### config.mk
export PLATFORM = ihp-sg13g2
export DESIGN_NAME = traffic_scheduler
export DESIGN_NICKNAME = d
export VERILOG_FILES = /design/src/rtl/traffic_pkg.sv /design/src/rtl/lane_checker.sv /design/src/rtl/traffic_scheduler.sv
export SDC_FILE = /design/constraint.sdc
export NUM_CORES = 1
export LEC_CHECK = 0
export ABC_AREA = 1
export CORE_MARGIN = 20
export CORE_UTILIZATION = 49
export CTS_BUF_LIST = sg13g2_buf_4 sg13g2_buf_8
export CTS_CLUSTER_DIAMETER = 120
export DETAILED_ROUTE_END_ITERATION = 6
export DONT_BUFFER_PORTS = 1
export PLACE_DENSITY = 0.63
export SYNTH_ARGS = -nofsm -noshare
export SYNTH_HDL_FRONTEND = slang
export SYNTH_HIERARCHICAL = 1
export SYNTH_SLANG_ARGS = --single-unit
### constraint.sdc
create_clock -name clk -period 3.46 [get_ports clk]
set_clock_uncertainty 0.1 [all_clocks]
set_input_delay 0.346 -clock clk [delete_from_list [all_inputs] [get_ports clk]]
set_output_delay 0.346 -clock clk [all_outputs]
set_load 0.05 [all_outputs]
### src/rtl/traffic_pkg.sv
// Shared types and constants for the AI traffic scheduler: lane geometry,
// the per-vehicle slot record and the scheduler FSM state encodings.
package traffic_pkg;

    localparam int NUM_LANES = 4;

    // Left edge of each lane in pixels; index 0 is the leftmost lane.
    localparam logic [NUM_LANES-1:0][10:0] LANE_X = {11'd360, 11'd300, 11'd240, 11'd180};

    // One vehicle slot: y is the top edge in two's complement so vehicles
    // can sit above the visible area while they enter or leave.
    typedef struct packed {
        logic               active;
        logic        [10:0] x;
        logic signed [11:0] y;
    } slot_t;

    // Scheduler states, kept as plain constants for older tooling.
    localparam logic [1:0] ST_IDLE   = 2'd0;
    localparam logic [1:0] ST_UPDATE = 2'd1;
    localparam logic [1:0] ST_SEARCH = 2'd2;
    localparam logic [1:0] ST_COMMIT = 2'd3;

endpackage

### src/rtl/lane_checker.sv
// Combinational lane occupancy test: a lane is free when no live vehicle
// in that lane is still close enough to the spawn line to overlap a new one.
module lane_checker
    import traffic_pkg::*;
#(
    parameter int                 NUM_SLOTS = 4,
    parameter logic signed [11:0] BLOCK_Y   = 12'sd64
) (
    input  logic [10:0] lane_x,
    input  slot_t       slots [NUM_SLOTS],
    output logic        lane_free
);

    // Scan every slot; any live vehicle in this lane above BLOCK_Y blocks it.
    always_comb begin
        // NOTE: the default assignment first keeps this purely combinational (no latch).
        lane_free = 1'b1;
        for (int j = 0; j < NUM_SLOTS; j++) begin
            if (slots[j].active && (slots[j].x == lane_x) && ($signed(slots[j].y) < BLOCK_Y))
                lane_free = 1'b0;
        end
    end

endmodule

### src/rtl/traffic_scheduler.sv
// Per-frame AI traffic scheduler. On each accepted frame_start it moves every
// live vehicle by the relative speed, retires those that left the screen,
// optionally spawns one vehicle into a free lane, then commits the whole slot
// table to the outputs in a single cycle so renderers never see a half update.
// Optional build macro TRAFFIC_DIFFICULTY_EN shortens the spawn gap as the
// player speeds up; without it the gap is always SPAWN_GAP_FRAMES.
module traffic_scheduler
    import traffic_pkg::*;
#(
    parameter int NUM_SLOTS        = 4,
    parameter int SPAWN_GAP_FRAMES = 32,
    parameter int BASE_SPEED       = 6,
    parameter int SCREEN_H         = 480,
    parameter int SPAWN_Y          = -128,
    parameter int EXIT_Y           = -256,
    parameter int CLEAR_ZONE       = 64
) (
    input  logic                        clk,
    input  logic                        resetN,
    input  logic                        frame_start,
    input  logic [9:0]                  player_speed,
    input  logic [10:0]                 random,
    output logic [NUM_SLOTS-1:0]        slot_active,
    output logic [NUM_SLOTS-1:0][10:0]  slot_x,
    output logic [NUM_SLOTS-1:0][11:0]  slot_y,
    output logic                        busy,
    output logic                        frame_done
);

    localparam int IDX_W = $clog2(NUM_SLOTS);
    localparam int GAP_W = $clog2(SPAWN_GAP_FRAMES + 1);

    localparam logic [GAP_W-1:0]   GAP_INIT   = GAP_W'(SPAWN_GAP_FRAMES);
    localparam logic signed [12:0] BASE_13    = 13'(BASE_SPEED);
    localparam logic signed [12:0] SCREEN_13  = 13'(SCREEN_H);
    localparam logic signed [12:0] EXIT_13    = 13'(EXIT_Y);
    localparam logic signed [11:0] SPAWN_Y_12 = 12'(SPAWN_Y);
    localparam logic signed [11:0] BLOCK_Y_12 = 12'(SPAWN_Y + CLEAR_ZONE + 128);

    logic [1:0]       state;
    logic [IDX_W-1:0] idx;
    logic [1:0]       start_lane;
    logic [1:0]       try_k;
    logic [4:0]       speed_q;      // player_speed[9:5], the only bits the math needs
    logic [GAP_W-1:0] gap;
    slot_t            work [NUM_SLOTS];

    logic signed [12:0] y_new;
    logic               new_active;
    logic               any_free;
    logic [IDX_W-1:0]   free_idx;
    logic [1:0]         lane;
    logic               lane_free;
    logic [GAP_W-1:0]   gap_reload;
    logic               unused_inputs;

    assign unused_inputs = ^{random[10:2], player_speed[4:0]};
    assign busy          = (state != ST_IDLE);
    assign lane          = start_lane + try_k;

    // Motion of the slot being updated this cycle, at 13 bits so wrap cannot hide an exit.
    always_comb begin
        y_new      = $signed({work[idx].y[11], work[idx].y}) - BASE_13
                   + $signed({8'd0, speed_q});
        new_active = work[idx].active && !((y_new >= SCREEN_13) || (y_new < EXIT_13));
    end

    // Free-slot detection; the slot updated this cycle counts with its post-update state.
    always_comb begin
        any_free = 1'b0;
        free_idx = '0;
        for (int j = 0; j < NUM_SLOTS; j++) begin
            if ((IDX_W'(j) == idx) ? !new_active : !work[j].active)
                any_free = 1'b1;
        end
        for (int j = NUM_SLOTS - 1; j >= 0; j--) begin
            if (!work[j].active)
                free_idx = IDX_W'(j);
        end
    end

    // Spawn gap reload value.
`ifdef TRAFFIC_DIFFICULTY_EN
    int reload_calc;
    always_comb begin
        reload_calc = SPAWN_GAP_FRAMES - int'(speed_q[4:1]);
        if (reload_calc < 8)
            reload_calc = 8;
        gap_reload = GAP_W'(reload_calc);
    end
`else
    assign gap_reload = GAP_INIT;
`endif

    lane_checker #(
        .NUM_SLOTS (NUM_SLOTS),
        .BLOCK_Y   (BLOCK_Y_12)
    ) u_lane_checker (
        .lane_x    (LANE_X[lane]),
        .slots     (work),
        .lane_free (lane_free)
    );

    // Scheduler FSM, working table and committed output table.
    always_ff @(posedge clk) begin
        if (!resetN) begin
            state       <= ST_IDLE;
            idx         <= '0;
            start_lane  <= '0;
            try_k       <= '0;
            speed_q     <= '0;
            gap         <= GAP_INIT;
            frame_done  <= 1'b0;
            slot_active <= '0;
            slot_x      <= '0;
            slot_y      <= '0;
            // NOTE: the working table is reset explicitly; stale live slots would otherwise survive a reset.
            for (int j = 0; j < NUM_SLOTS; j++)
                work[j] <= '0;
        end else begin
            // NOTE: non-blocking assignments throughout so every register updates from pre-edge values.
            frame_done <= 1'b0;
            case (state)
                ST_IDLE: begin
                    if (frame_start) begin
                        start_lane <= random[1:0];
                        speed_q    <= player_speed[9:5];
                        idx        <= '0;
                        state      <= ST_UPDATE;
                    end
                end
                ST_UPDATE: begin
                    if (work[idx].active) begin
                        work[idx].y      <= y_new[11:0];
                        work[idx].active <= new_active;
                    end
                    if ((idx == '0) && (gap != '0))
                        gap <= gap - 1'b1;
                    if (idx == IDX_W'(NUM_SLOTS - 1)) begin
                        try_k <= '0;
                        state <= ((gap == '0) && any_free) ? ST_SEARCH : ST_COMMIT;
                    end else begin
                        idx <= idx + 1'b1;
                    end
                end
                ST_SEARCH: begin
                    if (lane_free) begin
                        work[free_idx] <= '{active: 1'b1, x: LANE_X[lane], y: SPAWN_Y_12};
                        gap            <= gap_reload;
                        state          <= ST_COMMIT;
                    end else if (try_k == 2'd3) begin
                        state <= ST_COMMIT;
                    end else begin
                        try_k <= try_k + 1'b1;
                    end
                end
                ST_COMMIT: begin
                    for (int j = 0; j < NUM_SLOTS; j++) begin
                        slot_active[j] <= work[j].active;
                        slot_x[j]      <= work[j].x;
                        slot_y[j]      <= work[j].y;
                    end
                    frame_done <= 1'b1;
                    state      <= ST_IDLE;
                end
                default: state <= ST_IDLE;
            endcase
        end
    end

endmodule

==> flow_summary.yaml, run 1 <==
detailed_routing:
  via_per_inst: 5.315
  firstDrtPassIters: 4
  post-route-drc-count: 0
  drt-total-wl_mm: 32.02
  dr_wl_metal4_um: 799
  wl_metal2_mm: 15.42
  dr_total_vias: 7303
  wl_metal3_mm: 15.81
  wl_per_cell_um: 23.31
  drt_iter0_drc: 346
  ant_nets: 0
floorplan:
  taps: 0
  dieArea_mm2: 0.04888
  die_h_um: 221.1
  die_x_um: 221.1
  coreArea_mm2: 0.03206
  num_io_pins: 122
  rows: 47
  start_util_pct: 50.12
pwr:
  p_int_uw: 4238
  p_clk_share_pct: 27.5
  p_switching_uw: 1598
  p_total_uw: 5838
  cellLeakagePower_uw: 0.9070
  swShare_pct: 27.38
  seqPwrFrac_pct: 51.5
  combPwrFrac_pct: 20.9
  ir_worst_vdd_mv: 6.316
  p_per_area_mw_per_mm2: 311.4
timing:
  finalSetupTns_ps: 0
  finalHoldViolations: 0
  fin_crit_ps: 2928
  setup_viol: 0
  clock.fmax_mhz: 341.6
  tightestPinTransition_ps: 468.6
  max_slew_margin_pct: 81.31
  fanout_violations: 1
  slew_viol_final: 0
  rsz0062_at_grt: "false"
  fin_crit_sh_pct: 84.62
critical_path:
  path_common_cell: "nand2_2"
  end_kind: "flip-flop"
  cpPeakStageDelay_ps: 450
  cp_slowest_cell: "a221oi_1"
  crit_required_ps: 3540
  crit_path_max_fanout: 8
  cp_top_family: "simple AND/OR/NAND/NOR gates"
  cp.arrival_ps: 3010
  worst-path-buf-inv: 4
  cp_cell_sequence: "buf_1 -> inv_8 -> nand2_2 -> inv_8 -> buf_1 -> a221oi_1 -> xor2_1 -> nor2_1 -> nand3_1 -> nand2_1 -> xnor2_1 -> nand2_2 -> nor2b_2 -> nand2_2 -> nand2b_2 -> nand3_1 -> nand2_1 -> nand2_2 -> a21oi_2"
  critPathKind: "flip-flop to flip-flop"
  worst_setup_path_start_kind: "flip-flop"
final_layout:
  drive_gt1_share_pct: 8.588
  nets: 1396
  postLayoutCellArea_mm2: 0.01874
  num_antenna_cells: 0
  area_delta_synth_final_pct: 16.64
  instances_no_fill: 1374
  utilization_pct: 58.46
run_status:
  violations: "max-fanout violations"
  status: "finished with violations"
synthesis:
  yosysTopAreaCell: "dfrbpq_1"
  yosys_warnings: 4
  postSynthCellCount: 1099
  yosys.cell_count.top_type: "dfrbpq_1"
  synth_area_mm2: 0.01607
  synth.distinct_cells: 34
  yosys_most_used_dff: "dfrbpq_1"
  synth_area_per_cell_um2: 14.62
  synth_top_cell_area_share_pct: 50.00
  ys_ff_latch: 164
  synth.area.top_cells: "dfrbpq_1, nand2_1, a21oi_1"
  yosysSeqAreaShare_pct: 50.00
  synthTopCellsByCount: "dfrbpq_1, nand2_1, inv_1"
clocking:
  htreeDepth: 5
  cts-root-buf: "buf_8"
  clock_latency_ps: 310
  cts_tree: "built"
  clock-sinks: 164
  clkTransAtPathRegs_ps: 30
  clk_path_buf_depth: 3
  cts_resized: 0
  cts_buffers: 49
  cts_hold_buf: 0
  post-cts-setup-buffers: 0
global_route:
  grt-ovfl-total: 0
  first_global_vias: 7386
  gr-usage-all-layers_pct: 8.887
  antenna_found_initial: 0
  grt_max_degree: 84
  grt_pass1_wl_mm: 49.38
placed_design:
  dp.final_hpwl_mm: 25.29
  gp_congestion: 0.5093
  io_buffers: 0
  dp_cells: 1321
  postPlaceCellArea_mm2: 0.01757
hold_path:
  min_path_type: "input port to flip-flop"
flow_run:
  maxCapViolCount: 0
==> final cells by class <==
type / instances / area, um2
Tie cell: 232 / 1684
Fill cell: 1786 / 13320
Sequential cell: 164 / 8034
Clock inverter: 4 / 21.77
Multi-Input combinational cell: 704 / 6421
Clock buffer: 49 / 1156
Inverter: 153 / 916.3
Timing Repair Buffer: 68 / 511.7
==> per-layer routing <==
metal	up-vias	global-route usage, %	share of wire [%]
Metal1	4007	-	-
Metal4	0	0	2.5
Metal2	3181	20.27	48
Metal3	115	15.72	49
Metal5	-	0	0
==> power by group through the flow <==
stage	Combinational, uW	Sequential [uW]	Clock [uW]
2_1_floorplan	971	2980	0
3_3_place_gp	1190	3030	0
3_5_place_dp	1210	3030	0
4_1_cts	1220	3010	1630
5_1_grt	1360	3020	1720
6_report	1220	3010	1610
==> final timing paths <==
check	from	endpoint	slack, ps	cells after the start
max reg2reg	idx[0]$_SDFFE_PN0P_	state[0]$_SDFFE_PN0P_	530	19
max	idx[0]$_SDFFE_PN0P_	state[0]$_SDFFE_PN0P_	530	19
min	resetN	slot_y[8]$_SDFFE_PN0P_	30	2
min reg2reg	start_lane[1]$_SDFFE_PN0P_	start_lane[1]$_SDFFE_PN0P_	190	2
==> registers in the layout (all words and copies together) (netlist names), 2 cells and up <==
signal       count
speed_q          5
try_k            2
state            2
slot_x          20
gap              6
start_lane       2
work            72
idx              2
slot_active      4
slot_y          48
==> cell families after synthesis <==
group | after synthesis | share of synthesized area [%]
AOI/OAI and AO/OA | 279 | 17.09
and+or+nand+nor | 391 | 19.79
other | 2 | 0.09033
DFF | 164 | 50.00
buffers and inverters | 229 | 9.959
xor gates and xnor gates | 34 | 3.071
==> through the flow <==
| stage | setup slack, ps | hold slack [ps] |
|---|---|---|
| floorplan | 824.4 | 173.7 |
| global placement | 605.6 | 185.5 |
| detailed placement | 549.2 | 185.6 |
| CTS | 540.1 | 23.69 |
| global route | 255.7 | 13.46 |
| finish | 532.2 | 29.58 |
==> cell usage in the layout, fill, tap and decap left out, types with 8 or more instances in the layout <==
cell and instances:
nor2_1 106, nand2_1 158, nand2b_1 16, nand2_2 32, nor2_2 16, inv_1 143
nor2b_1 8, xnor2_1 14, buf_1 66, tielo 63, tiehi 169, a21oi_1 123
xor2_1 20, inv_4 10, nand3_1 18, buf_8 50, a221oi_1 27, nor3_1 26
a22oi_1 30, o21ai_1 96, dfrbpq_1 164
(Power assumes the default switching activity.)
==> inputs of run 2 (changes only) <==
Settings changed: PLACE_DENSITY 0.63 to 0.66.
Clock period 3.46 ns to 2.6 ns, I/O delays scaled along.
==> run 2 against run 1 <==
  * The flow finishes with violations (negative hold slack, max-fanout violations)
  * Cell area is 2.7% higher
  * First-iteration DRC count is 4.9% higher
  * Die area is the same
  * Wire length rose by 0.75%
  * Count of clock-buffer cells in the layout stayed put
  * Clock power increased by 32%
  * Sequential share of layout area shrank 1.1 points
  * Largest power group unchanged
==> flow_summary.yaml, run 2 (synthesis gave the netlist of run 1 again) <==
run_status:
  status: "finished with violations"
  violations: "negative hold slack, max-fanout violations"
detailed_routing:
  ant_nets: 0
  drt_iter0_drc: 363
  dr_total_vias: 7490
  via_per_inst: 5.278
  wl_per_cell_um: 22.74
  firstDrtPassIters: 4
  drt-total-wl_mm: 32.26
  post-route-drc-count: 0
hold_path:
  worstHoldStart: "resetN"
  hold_path_end: "try_k[0]$_SDFFE_PN0P_"
  min_path_type: "input port to flip-flop"
  min_path_cells: 2
placed_design:
  dp.final_hpwl_mm: 24.96
  place_ws_ps: 55.96
  postPlaceCellArea_mm2: 0.01766
  dp_cells: 1332
  gp_congestion: 0.5077
  io_buffers: 0
clocking:
  clock_latency_ps: 300
  clock-sinks: 164
  cts-root-buf: "buf_8"
  clk_path_buf_depth: 3
  htreeDepth: 5
  clkTransAtPathRegs_ps: 30
  cts_buffers: 49
  cts_tree: "built"
global_route:
  grt_max_degree: 51
  first_global_vias: 7589
  grt-ovfl-total: 0
  grt_pass1_wl_mm: 49.44
  antenna_found_initial: 0
  gr-usage-all-layers_pct: 8.786
timing:
  finalHoldViolations: 41
  max_slew_margin_pct: 82.06
  tightestPinTransition_ps: 449.9
  clock.fmax_mhz: 414.0
  rsz0062_at_grt: "true"
  setup_viol: 0
  fanout_violations: 1
  finalWorstSetupSlack_ps: 184.5
  slew_viol_final: 0
  fin_crit_ps: 2416
  fin_crit_sh_pct: 92.90
  holdWs_ps: -23.89
flow_run:
  maxCapViolCount: 0
floorplan:
  die_h_um: 221.1
  coreArea_mm2: 0.03206
  start_util_pct: 50.12
  die_x_um: 221.1
  num_io_pins: 122
  dieArea_mm2: 0.04888
  taps: 0
  rows: 47
pwr:
  p_per_area_mw_per_mm2: 410.0
  cellLeakagePower_uw: 0.8772
  ir_worst_vdd_mv: 13.21
critical_path:
  rr_endpoint: "work[35]$_SDFFE_PN0P_"
  reg2reg_setup_slack_ps: 180
  critPathKind: "flip-flop to flip-flop"
  r2r_cells: 20
  cp.arrival_ps: 2460
  worst_setup_path_start_kind: "flip-flop"
  crit_required_ps: 2650
  end_kind: "flip-flop"
  rr_startpoint: "try_k[1]$_SDFFE_PN0P_"
  crit_path_max_fanout: 8
final_layout:
  layout_common_cells: "tiehi, dfrbpq_1, nand2_1, inv_1, a21oi_1"
  top_register: "work"
  nFillCells: 1784
  largest_reg_flops: 72
  mostFrequentLayoutCell: "tiehi"
  area_delta_synth_final_pct: 19.80
  largestRegisters: "work x72, slot_y x48, slot_x x20"
  num_antenna_cells: 0
  nets: 1441
  instances_no_fill: 1419
  postLayoutCellArea_mm2: 0.01925
  drive_gt1_share_pct: 10.22
## run 2: per-layer routing
metal | GRT usage [%] | wire length (um) | vias to the layer above
Metal1 | - | - | 4097
Metal2 | 20.08 | 15900 | 3277
Metal3 | 15.46 | 15630 | 109
Metal4 | 0.05454 | 650 | 7
Metal5 | 0 | 76 | -
## run 2: cell type report
class	instances	area (um2)	area share (%)
clock buffer	49	1156	6.003
clock inverter	4	21.77	0.1131
inverter	153	925.3	4.806
multi-input combinational	704	6436	33.43
sequential	164	8038	41.75
tie	232	1684	8.746
timing repair buffer	113	992.5	5.155
## run 2: report_power, final
| group | switching, uW | internal (uW) |
|---|---|---|
| combinational | 1150 | 616 |
| sequential | 256 | 3740 |
| clock | 743 | 1380 |
| total | 2150 | 5740 |
## run 2: through the flow
stage	TNS, ps	total power (uW)	utilization (%)
finish	0	7894	60.04
global route	-51.46	8258	60.04
CTS	0	7835	59.25
detailed placement	0	5682	55.07
global placement	0	5659	55.07
floorplan	0	5254	-
## run 2: how the worst max path moves through the flow
stage	startpoint	to	slack, ps
after floorplan	try_k[1]$_SDFFE_PN0P_	work[76]$_SDFFE_PN0P_	50
after global placement	idx[0]$_SDFFE_PN0P_	state[0]$_SDFFE_PN0P_	100
after detailed placement	idx[0]$_SDFFE_PN0P_	work[95]$_SDFFE_PN0P_	60
after CTS	try_k[1]$_SDFFE_PN0P_	work[57]$_SDFFE_PN0P_	30
after global routing	idx[0]$_SDFFE_PN0P_	state[0]$_SDFFE_PN0P_	-20
final	try_k[1]$_SDFFE_PN0P_	work[35]$_SDFFE_PN0P_	180
## run 2: timing repair
item                       in CTS  in global routing
hold buffers                   10                  0
hold endpoints to repair       36                  0
resized for setup               0                 20
setup endpoints to repair       0                 68
setup buffers                   0                 19
## run 2: worst max-delay path: stages, from the launching register on
cell	delay [ps]
dfrbpq_1	200
xnor2_1	110
xnor2_1	140
buf_8	120
buf_2	110
xor2_1	110
nor2_1	40
nand2_1	60
nor2_1	40
nand2_1	50
nand2_1	60
nor2_1	110
nand2b_1	120
nor2b_2	140
o21ai_1	130
inv_2	110
nand2_1	80
inv_1	70
nor2_1	60
buf_2	130
a221oi_1	190
